$ cat config.mk
export PLATFORM = ihp-sg13g2
export DESIGN_NAME = forwarding_scoreboard
export DESIGN_NICKNAME = d
export VERILOG_FILES = /design/src/rtl/cpu_types_pkg.sv /design/src/rtl/scoreboard_counters.sv /design/src/rtl/forwarding_scoreboard.sv
export SDC_FILE = /design/constraint.sdc
export NUM_CORES = 1
export LEC_CHECK = 0
export BUFFER_PORTS_ARGS = -buffer_cell sg13g2_buf_1
export CAP_MARGIN = 20
export CORE_UTILIZATION = 45
export CTS_CLUSTER_DIAMETER = 80
export CTS_CLUSTER_SIZE = 5
export DETAILED_ROUTE_END_ITERATION = 8
export GPL_ROUTABILITY_DRIVEN = 0
export PLACE_DENSITY = 0.73
export SLEW_MARGIN = 20
export SYNTH_ARGS = -nofsm -noshare
export SYNTH_HDL_FRONTEND = slang
export SYNTH_SLANG_ARGS = --single-unit
$ cat constraint.sdc
create_clock -name CLK -period 3 [get_ports CLK]
set_input_delay 0.15 -clock CLK [delete_from_list [all_inputs] [get_ports CLK]]
set_output_delay 0.15 -clock CLK [all_outputs]
set_load 0.05 [all_outputs]
$ cat src/rtl/cpu_types_pkg.sv
// rtl/cpu_types_pkg.sv - shared CPU types for the forwarding scoreboard
package cpu_types_pkg;

    localparam int REG_W    = 5;
    localparam int NUM_REGS = 32;

    typedef logic [REG_W-1:0] regbits_t;

    // One in-flight instruction as seen by the forwarding tracker.
    typedef struct packed {
        logic     valid;
        regbits_t dest;
        logic     RegWrite;
        logic     MemRead;
    } fwd_entry_t;

    // Countdown counters are at least 3 bits wide even for short latencies.
    function automatic int cnt_width(input int lat);
        int w;
        w = $clog2(lat + 1);
        return (w < 3) ? 3 : w;
    endfunction

endpackage

$ cat src/rtl/scoreboard_counters.sv
// rtl/scoreboard_counters.sv - per-register countdown counters for the multi-cycle unit
//  CLK, nRST        clock, asynchronous active-low reset
//  load, load_reg   start a LONG_LAT countdown on load_reg (register 0 ignored)
//  busy_vec         bit r set while counter r is nonzero
//  long_busy        any counter nonzero
module scoreboard_counters
    import cpu_types_pkg::*;
#(
    parameter int LONG_LAT = 4
) (
    input  logic                CLK,
    input  logic                nRST,
    input  logic                load,
    input  regbits_t            load_reg,
    output logic [NUM_REGS-1:0] busy_vec,
    output logic                long_busy
);

    localparam int               CNT_W    = cnt_width(LONG_LAT);
    localparam logic [CNT_W-1:0] LOAD_VAL = CNT_W'(LONG_LAT);

    logic [CNT_W-1:0] cnt [NUM_REGS];

    // Counters run regardless of pipeline freezes; a fresh load overrides the decrement.
    always_ff @(posedge CLK or negedge nRST) begin
        if (!nRST) begin
            for (int r = 0; r < NUM_REGS; r++) cnt[r] <= '0;
        end else begin
            for (int r = 1; r < NUM_REGS; r++) begin
                if (load && load_reg == regbits_t'(r))
                    cnt[r] <= LOAD_VAL;
                else if (cnt[r] != '0)
                    cnt[r] <= cnt[r] - CNT_W'(1);
            end
            cnt[0] <= '0;
        end
    end

    always_comb begin
        busy_vec = '0;
        for (int r = 1; r < NUM_REGS; r++) busy_vec[r] = (cnt[r] != '0);
    end

    assign long_busy = |busy_vec;

endmodule

$ cat src/rtl/forwarding_scoreboard.sv
// rtl/forwarding_scoreboard.sv - forwarding select, load-use stall and long-op scoreboard
//  CLK, nRST                    clock, asynchronous active-low reset
//  dec_*                        decode-stage instruction fields
//  flush                        squash the decode instruction
//  mem_wait                     whole pipeline frozen
//  forward_a/forward_b          0=regfile, k=forward from tracker stage k
//  stall                        hold fetch/decode, bubble into EX
//  long_busy                    any scoreboard counter nonzero
module forwarding_scoreboard
    import cpu_types_pkg::*;
#(
    parameter int FWD_DEPTH = 2,
    parameter int LONG_LAT  = 4,
    parameter int SEL_W     = $clog2(FWD_DEPTH + 1)
) (
    input  logic             CLK,
    input  logic             nRST,
    input  logic             dec_valid,
    input  regbits_t         dec_rs,
    input  regbits_t         dec_rt,
    input  logic             dec_use_rs,
    input  logic             dec_use_rt,
    input  regbits_t         dec_rd,
    input  logic             dec_RegWrite,
    input  logic             dec_MemRead,
    input  logic             dec_long,
    input  logic             flush,
    input  logic             mem_wait,
    output logic [SEL_W-1:0] forward_a,
    output logic [SEL_W-1:0] forward_b,
    output logic             stall,
    output logic             long_busy
);

    fwd_entry_t            entry [1:FWD_DEPTH];
    fwd_entry_t            ins_entry;
    logic [NUM_REGS-1:0]   busy_vec;
    logic                  use_a, use_b;
    logic                  load_use, raw_long, waw_long, struct_long;
    logic                  insert, cnt_load;

    assign use_a = dec_use_rs && (dec_rs != '0);
    assign use_b = dec_use_rt && (dec_rt != '0);

    // Scan oldest to youngest so the youngest match overwrites.
    always_comb begin
        forward_a = '0;
        forward_b = '0;
        for (int k = FWD_DEPTH; k >= 1; k--) begin
            if (entry[k].valid && entry[k].RegWrite) begin
                if (use_a && entry[k].dest == dec_rs) forward_a = SEL_W'(k);
                if (use_b && entry[k].dest == dec_rt) forward_b = SEL_W'(k);
            end
        end
    end

    assign load_use    = entry[1].valid && entry[1].MemRead && (entry[1].dest != '0) &&
                         ((use_a && entry[1].dest == dec_rs) ||
                          (use_b && entry[1].dest == dec_rt));
    assign raw_long    = (use_a && busy_vec[dec_rs]) || (use_b && busy_vec[dec_rt]);
    assign waw_long    = (dec_RegWrite || dec_long) && busy_vec[dec_rd];
    assign struct_long = dec_long && long_busy;

    assign stall = dec_valid && !flush && (load_use || raw_long || waw_long || struct_long);

    assign insert = dec_valid && !stall && !flush;

    // Long ops never forward from the pipeline; their result arrives via the regfile.
    always_comb begin
        ins_entry          = '0;
        ins_entry.valid    = 1'b1;
        ins_entry.dest     = dec_rd;
        ins_entry.RegWrite = dec_RegWrite && !dec_long;
        ins_entry.MemRead  = dec_MemRead && !dec_long;
    end

    always_ff @(posedge CLK or negedge nRST) begin
        if (!nRST) begin
            for (int k = 1; k <= FWD_DEPTH; k++) entry[k] <= '0;
        end else if (!mem_wait) begin
            for (int k = FWD_DEPTH; k >= 2; k--) entry[k] <= entry[k-1];
            entry[1] <= insert ? ins_entry : '0;
        end
    end

    assign cnt_load = insert && dec_long && !mem_wait && (dec_rd != '0);

    scoreboard_counters #(.LONG_LAT(LONG_LAT)) u_counters (
        .CLK       (CLK),
        .nRST      (nRST),
        .load      (cnt_load),
        .load_reg  (dec_rd),
        .busy_vec  (busy_vec),
        .long_busy (long_busy)
    );

endmodule

==> results.toml, run 1 <==
[placed_design]
hpwl_um = 17080
pre_cts_ws_ns = 0.7157
placed_cells = 710
postPlaceCellArea_mm2 = 0.01139
portBuffers = 30

[floorplan]
fp.dieH_um = 194.5
initial_utilization_pct = 46.52
nWellTaps = 0
dieWidth_um = 194.5
ios = 31
core-area_mm2 = 0.02462
std_cell_rows = 41
dieArea_mm2 = 0.03785

[worst_setup_path]
startpoint = "u_counters.cnt[63]"
worstSetupEndpoint = "stall"
crit_chain = "nor3_2 > or3_1 > a21oi_2 > or4_1 > a221oi_1 > or2_1 > a21oi_1 > buf_1"
cp_num_cells = 8
critPathCaptureType = "output port"
required_ns = 2.85
cp_top_family = "simple AND/OR/NAND/NOR gates"
path_max_fanout = 6
critPathBufInv = 1
crit_arrival_ns = 1.95
reg2reg_from = "u_counters.cnt[48]"
slowest_stage = "a221oi_1"
timing.rr.end = "u_counters.cnt[20]"
crit_type = "reg2out"
reg2regPathDepth = 9
cpPeakStageDelay_ns = 0.32
r2r_slack_ns = 0.94
start_kind = "flip-flop"

[timing]
setup_viol = 0
grt_setup_unrepaired = "false"
worst_pin_slew_ns = 0.3897
fin_ws_ns = 0.9038
finalCriticalPeriod_ns = 2.096
clock.fmax_mhz = 477.1
whs_ns = 0.08738
slew_headroom_pct = 84.46
maxSlewViolCount = 0
drv_fanout = 1
min_period_over_period_pct = 69.87
clock_skew_ns = 0.008480
finalHoldViolations = 0
setup-tns-final_ns = 0

[clock_network]
cts_tree = "done"
cts_buffers = 17
h-tree-depth = 4
clock_latency_ns = 0.30
cts_root_buf = "buf_8"
clk_transition_reported_paths_ns = 0.03
cts_sinks = 108
cts_hold_buf = 0
cts_buffer_depth = 2
post-cts-setup-buffers = 0
ctsResizeCount = 0

[global_route]
grtUsageTotal_pct = 7.781
grt_max_degree = 17
grt-ovfl-total = 0
antenna_found_initial = 0
grt_pass1_wl_um = 34960
grt_pass1_vias = 5235

[routing]
route.detailed.drc = 0
ant_nets = 0
first_pass_iters = 5
drtIter0Drc = 447
avgRoutedWirePerCell_um = 29.98
drt-total-wl_um = 21910
vias = 5328
viasPerCell = 7.289

[synth]
syn_nets = 691
ys_seq_area_share_pct = 46.19
yosys_warnings = 1
ys_types = 36
ys_seq_elements = 108
postSynthCellCount = 666
syn-cell-area_mm2 = 0.01145
syn_area_per_cell_um2 = 17.20

[final_layout]
fin_area_mm2 = 0.01216
diodes = 0
nets = 754
drive_gt1_share_pct = 7.661
area_growth_pct = 6.162
mostFrequentLayoutCells = "135 x o21ai_1, 108 x dfrbpq_1, 85 x buf_1"
fin_cells = 731
final_util_pct = 49.38
final_common_cell = "o21ai_1"

[outcome]
violations = "fanout limit"
status = "finished with violations"

[pwr]
irDropWorstVdd_mv = 4.411
p_leak_nw = 848.8
total_power_mw = 3.757
power_density_mw_per_mm2 = 309.0

[flow_run]
cap_violations = 0

[hold_path]
hold_path_class = "in2async"
[metal layers]
metal   wire length, µm  up-vias  track usage [%]
Metal3             9300      236            11.79
Metal5               46        -                0
Metal2            11220     2460            19.65
Metal1                -     2620                -
Metal4             1346       12           0.6141
[worst min-delay path by stage]
stage             start                  to  depth (start not counted)
2_1_floorplan      nRST           entry[10]                          0
3_3_place_gp   entry[8]            entry[8]                          2
3_5_place_dp   entry[8]            entry[8]                          2
4_1_cts            nRST  u_counters.cnt[81]                          1
5_1_grt            nRST  u_counters.cnt[81]                          1
6_report           nRST  u_counters.cnt[81]                          1
[sequential cells by signal, summed over array words and instances (netlist names)]
name            count
u_counters.cnt     93
entry              15
[layout make-up]
cell class / instances / area, µm²
repair buffers: 85 / 616.9
multi-input cells: 505 / 5414
inverters: 12 / 67.13
flip-flops and latches: 108 / 5291
clock inverters: 4 / 21.77
fillers: 1386 / 12460
clock buffers: 17 / 749.3
[logic make-up after synthesis]
family / synth area share [%]
simple gates: 25.25
flops: 46.19
mux: 5.718
xor+xnor: 2.534
compound gates: 13.76
buf+inv: 6.542
[synthesized netlist by cell type, drive strengths merged]
| master | instances | share of area (%) |
|---|---|---|
| a221oi | 8 | 1.0 |
| dfrbpq | 108 | 46 |
| and3 | 1 | 0.11 |
| nor2b | 4 | 0.32 |
| a21o | 5 | 0.55 |
| mux2 | 13 | 2.1 |
| or3 | 3 | 0.33 |
| buf | 41 | 6.0 |
| nand4 | 14 | 1.3 |
| nor4 | 35 | 3.6 |
| nand3 | 8 | 0.63 |
| nand2 | 52 | 3.3 |
| nor3 | 50 | 5.9 |
| a21oi | 13 | 1.1 |
| or2 | 9 | 0.71 |
| nand3b | 3 | 0.33 |
| or4 | 6 | 0.76 |
| mux4 | 11 | 3.7 |
| xnor2 | 9 | 1.1 |
| a22oi | 4 | 0.38 |
| nor2 | 61 | 3.9 |
| nand2b | 39 | 3.2 |
| and2 | 11 | 0.87 |
| o21ai | 135 | 11 |
| inv | 12 | 0.59 |
| xor2 | 11 | 1.4 |
[where the power goes]
group	total, mW	internal, mW	switching (mW)
clock	1.22	0.803	0.416
combinational	0.457	0.158	0.299
sequential	2.08	2.03	0.0490
total	3.76	2.99	0.764
[worst register-to-register path, stage delays in order (launching register included)]
cell,delay (ns)
dfrbpq_1,0.21
nor3_2,0.25
nand4_1,0.23
nor4_2,0.19
nand2_2,0.13
a21oi_2,0.11
nand3_1,0.23
buf_1,0.24
buf_1,0.21
o21ai_1,0.13
(Power assumes the default switching activity.)
==> inputs of run 2 (changes only) <==
- clock period: 3 -> 2.1 ns (I/O delays scaled with it)
==> run 2 against run 1 <==
Effect of this change:
- the flow still finishes with violations (fanout limit)
- via count is 0.32% lower
- final area is 1.1% higher
- first-iteration DRC count shrank 15%
- clock power up 41%
- sequential share of layout area decreased by 0.49 points
- routed wire length is 1.9% higher
- worst setup slack got worse by 0.77 ns
- utilization grew 0.56 points
- non-clock buffer count increased by 13
==> results.toml, run 2 (synthesis gave the netlist of run 1 again) <==
[outcome]
status = "finished with violations"
violations = "fanout limit"

[timing]
slew_headroom_pct = 86.66
min_period_over_period_pct = 93.52
finalHoldViolations = 0
finalCriticalPeriod_ns = 1.964
clock.fmax_mhz = 509.2
setup-tns-final_ns = 0
grt_setup_unrepaired = "false"
maxSlewViolCount = 0
clock_skew_ns = 0.009613
worst_pin_slew_ns = 0.3344
drv_fanout = 1
setup_viol = 0
whs_ns = 0.04852

[routing]
drt-total-wl_um = 22330
ant_nets = 0
viasPerCell = 7.138
avgRoutedWirePerCell_um = 30.02
first_pass_iters = 5
vias = 5311
route.detailed.drc = 0
drtIter0Drc = 381

[clock_network]
cts_tree = "done"
cts_buffer_depth = 2
clk_transition_reported_paths_ns = 0.03
cts_root_buf = "buf_8"
cts_sinks = 108
clock_latency_ns = 0.31
cts_hold_buf = 0
h-tree-depth = 4
cts_buffers = 17

[global_route]
grtUsageTotal_pct = 7.915
grt_pass1_wl_um = 34980
grt-ovfl-total = 0
grt_max_degree = 17
antenna_found_initial = 0
grt_pass1_vias = 5234

[floorplan]
fp.dieH_um = 194.5
initial_utilization_pct = 46.52
std_cell_rows = 41
nWellTaps = 0
dieWidth_um = 194.5
core-area_mm2 = 0.02462
ios = 31
dieArea_mm2 = 0.03785

[worst_setup_path]
cp_top_family = "simple AND/OR/NAND/NOR gates"
critPathBufInv = 2
crit_type = "reg2out"
reg2reg_from = "u_counters.cnt[51]"
cpPeakStageDelay_ns = 0.24
slowest_stage = "a221oi_1"
required_ns = 2.00
critPathCaptureType = "output port"
r2r_slack_ns = 0.19
reg2regPathDepth = 10
crit_arrival_ns = 1.86
path_max_fanout = 6
crit_chain = "nor3_2 > nand3b_1 > a21oi_2 > or4_1 > a221oi_1 > buf_2 > or2_1 > a21oi_1 > buf_8"
start_kind = "flip-flop"
timing.rr.end = "u_counters.cnt[74]"

[final_layout]
top_register = "u_counters.cnt"
mostFrequentLayoutCells = "135 x o21ai_1, 108 x dfrbpq_1, 90 x buf_1"
top_regs = "u_counters.cnt: 93 flops, entry: 15 flops"
drive_gt1_share_pct = 8.602
final_common_cell = "o21ai_1"
nets = 767
fin_area_mm2 = 0.01230
area_growth_pct = 7.366
fin_cells = 744
final_util_pct = 49.94
diodes = 0
largest_register_ffs = 93

[pwr]
irDropWorstVdd_mv = 6.493
power_density_mw_per_mm2 = 437.6
p_leak_nw = 839.6

[hold_path]
min_to = "entry[8]"
hold_depth = 5
min-delay-start = "dec_MemRead"
hold_path_class = "in2reg"

[placed_design]
placed_cells = 718
portBuffers = 30
hpwl_um = 17540
postPlaceCellArea_mm2 = 0.01149

[flow_run]
cap_violations = 0
-- run 2: timing repair --
action / 4_1_cts / 5_1_grt
resized for setup: 0 / 1
endpoints found under the setup margin: 0 / 1
setup buffers: 0 / 5
-- run 2: worst max path at each step --
stage	cells past startpoint	slack, ns	startpoint	end
floorplan	6	0.57	dec_rt[3]	forward_b[1]
global placement	10	0.21	dec_rs[1]	u_counters.cnt[77]
detailed placement	10	0.19	dec_rs[1]	u_counters.cnt[38]
CTS	9	0.0006	u_counters.cnt[66]	stall
global route	9	0.002	u_counters.cnt[66]	stall
finish	9	0.14	u_counters.cnt[51]	stall
-- run 2: worst reg2reg max path: stages (launching register included) --
cell and delay [ns]:
dfrbpq_1 0.22, nor3_2 0.23, nand3b_1 0.14, a21oi_2 0.07, or4_1 0.21, a221oi_1 0.24, buf_2 0.17, buf_1 0.12
buf_1 0.18, o21ai_1 0.11, o21ai_1 0.10
-- run 2: layout make-up --
class                   instances  area [µm²]
clock buffers                  17       749.3
clock inverters                 4       21.77
fillers                      1385       12330
inverters                      12       67.13
multi-input cells             505        5414
flip-flops and latches        108        5291
repair buffers                 98       754.8
-- run 2: per-stage QoR --
step           total power [mW]  setup slack, ns
2_1_floorplan             3.536           0.5680
3_3_place_gp              3.653           0.2139
3_5_place_dp              3.675           0.1927
4_1_cts                   5.407        0.0006202
5_1_grt                   5.545         0.002302
6_report                  5.381           0.1360
-- run 2: metal layers --
metal	share of wire [%]	track usage, %	wire [µm]
Metal5	0.16	0	36
Metal2	51	19.82	11330
Metal4	5.6	0.3244	1244
Metal3	44	12.36	9725
-- run 2: where the power goes --
part	internal, mW	total (mW)	switching (mW)
sequential	2.90	2.97	0.0702
clock	1.15	1.72	0.572
combinational	0.258	0.689	0.430
==> inputs of run 3 (changes only) <==
- CORE_UTILIZATION: 45 -> 40
- PLACE_DENSITY: 0.73 -> 0.67
- SLEW_MARGIN: 20 -> 30
==> run 3 against run 2 <==
Effect of this change:
- the run still ends with fanout limit unresolved
- first-iteration DRC count down 15%
- final area is 0.80% higher
- critical path depth stayed put
- count of clock-buffer cells in the layout stayed put
- maximum frequency up 3.1%
- global-route usage down 0.38 points
- sequential share of layout area fell by 0.34 points
- total power is 0.57% higher
- worst hold slack better by 0.051 ns
- combinational power is 2% higher
- sequential power is essentially flat
- critical path type unchanged
- critical endpoint unchanged
- largest cell class unchanged
- largest power group unchanged
- highest routed layer unchanged
==> results.toml, run 3 (synthesis gave the netlist of run 1 again) <==
[hold_path]
min-delay-start = "mem_wait"
hold_depth = 2
min_to = "entry[2]"
hold_path_class = "in2reg"

[final_layout]
fillers = 1656
diodes = 0
final_common_cell = "o21ai_1"
mostFrequentLayoutCells = "135 x o21ai_1, 108 x dfrbpq_1, 106 x buf_1"
largest_register_ffs = 93
area_growth_pct = 8.221
top_regs = "u_counters.cnt: 93 flops, entry: 15 flops"
drive_gt1_share_pct = 8.421
nets = 783
top_register = "u_counters.cnt"
fin_area_mm2 = 0.01240
fin_cells = 760

[routing]
drt-total-wl_um = 23230
vias = 5422
route.detailed.drc = 0
avgRoutedWirePerCell_um = 30.56
ant_nets = 0
drtIter0Drc = 325
wl_metal2_um = 12050
route.metal3.wl_um = 10290
viasPerCell = 7.134
wl_metal4_um = 875
first_pass_iters = 4

[pwr]
p_sw_mw = 1.104
comb_power_share_pct = 13.0
switching_share_pct = 20.39
power_density_mw_per_mm2 = 436.6
seq_power_share_pct = 54.9
irDropWorstVdd_mv = 4.682
clockPowerShare_pct = 32.1
intPower_mw = 4.307
total_power_mw = 5.412
p_leak_nw = 1051

[clock_network]
h-tree-depth = 4
cts_tree = "done"
clock_latency_ns = 0.32
cts_buffer_depth = 2
cts_sinks = 108
clk_transition_reported_paths_ns = 0.03
cts_buffers = 17
cts_root_buf = "buf_8"

[global_route]
grtUsageTotal_pct = 7.530
grt_pass1_vias = 5319
grtUsagemetal3_pct = 11.91
grt_max_degree = 17
grt_pass1_wl_um = 36120
grt-ovfl-total = 0
metal4_usage_pct = 0.3303
grtUsagemetal2_pct = 18.63
grt-busiest-layer = "Metal2"
antenna_found_initial = 0

[worst_setup_path]
slowest_stage = "nor3_2"
cp_num_cells = 9
start_kind = "flip-flop"
crit_top_cell = "a21oi_1"
crit_type = "reg2out"
timing.rr.end = "u_counters.cnt[44]"
path_max_fanout = 5
cp_top_family = "simple AND/OR/NAND/NOR gates"
crit_chain = "nor3_2 > buf_1 > nor3_1 > nor4_1 > a21oi_1 > o21ai_1 > and3_1 > a21oi_1 > buf_2"
cpPeakStageDelay_ns = 0.24
critPathCaptureType = "output port"
crit_arrival_ns = 1.80
r2r_slack_ns = 0.25
critPathBufInv = 2
required_ns = 2.00
reg2regPathDepth = 11
reg2reg_from = "u_counters.cnt[43]"

[timing]
drv_fanout = 1
worst_pin_slew_ns = 0.3523
finalHoldViolations = 0
whs_ns = 0.09976
maxSlewViolCount = 0
finalCriticalPeriod_ns = 1.905
slew_headroom_pct = 85.95
setup-tns-final_ns = 0
setup_viol = 0
min_period_over_period_pct = 90.73
clock_skew_ns = 0.01987
grt_setup_unrepaired = "false"
clock.fmax_mhz = 524.8

[placed_design]
hpwl_um = 18030
portBuffers = 30
placed_cells = 725
postPlaceCellArea_mm2 = 0.01152

[outcome]
status = "finished with violations"
violations = "fanout limit"

[floorplan]
fp.dieH_um = 204.2
dieWidth_um = 204.2
initial_utilization_pct = 40.76
std_cell_rows = 44
core-area_mm2 = 0.02810
nWellTaps = 0
ios = 31
dieArea_mm2 = 0.04171

[flow_run]
cap_violations = 0
==> run 3: routing by layer <==
metal   part of all wire (%)  up-vias
Metal5                 0.090        -
Metal2                    52     2575
Metal1                     -     2674
Metal4                   3.8        4
Metal3                    44      169
==> run 3: power groups by stage <==
stage / registers, mW / logic, mW / clock network [mW]
2_1_floorplan: 2.98 / 0.556 / 0
3_3_place_gp: 2.99 / 0.674 / 0
3_5_place_dp: 3.00 / 0.685 / 0
4_1_cts: 2.97 / 0.689 / 1.76
5_1_grt: 2.98 / 0.761 / 1.84
6_report: 2.97 / 0.703 / 1.74
==> run 3: final cells by class <==
| class | count | area [µm²] | share of cell area, % |
|---|---|---|---|
| clock inverters | 4 | 21.77 | 0.1756 |
| flip-flops and latches | 108 | 5291 | 42.68 |
| multi-input cells | 505 | 5414 | 43.68 |
| inverters | 12 | 67.13 | 0.5416 |
| repair buffers | 114 | 852.8 | 6.879 |
| clock buffers | 17 | 749.3 | 6.045 |
==> run 3: worst max path at each step <==
stage | startpoint | slack (ns) | end
CTS | u_counters.cnt[42] | 0.07 | stall
floorplan | dec_rt[3] | 0.57 | forward_b[1]
global placement | dec_rd[0] | 0.29 | u_counters.cnt[59]
finish | u_counters.cnt[60] | 0.19 | stall
detailed placement | u_counters.cnt[42] | 0.25 | u_counters.cnt[59]
global route | u_counters.cnt[24] | 0.03 | stall
==> run 3: repair_timing <==
item	CTS	global route
setup endpoints to repair	0	1
gates resized for setup	0	1
hold buffers	0	0
setup buffers	0	14
==> run 3: through the flow <==
step	setup WS [ns]	util, %
3_3_place_gp	0.2876	40.99
3_5_place_dp	0.2489	40.99
5_1_grt	0.03476	44.11
6_report	0.1946	44.11
2_1_floorplan	0.5680	-
4_1_cts	0.07276	43.73
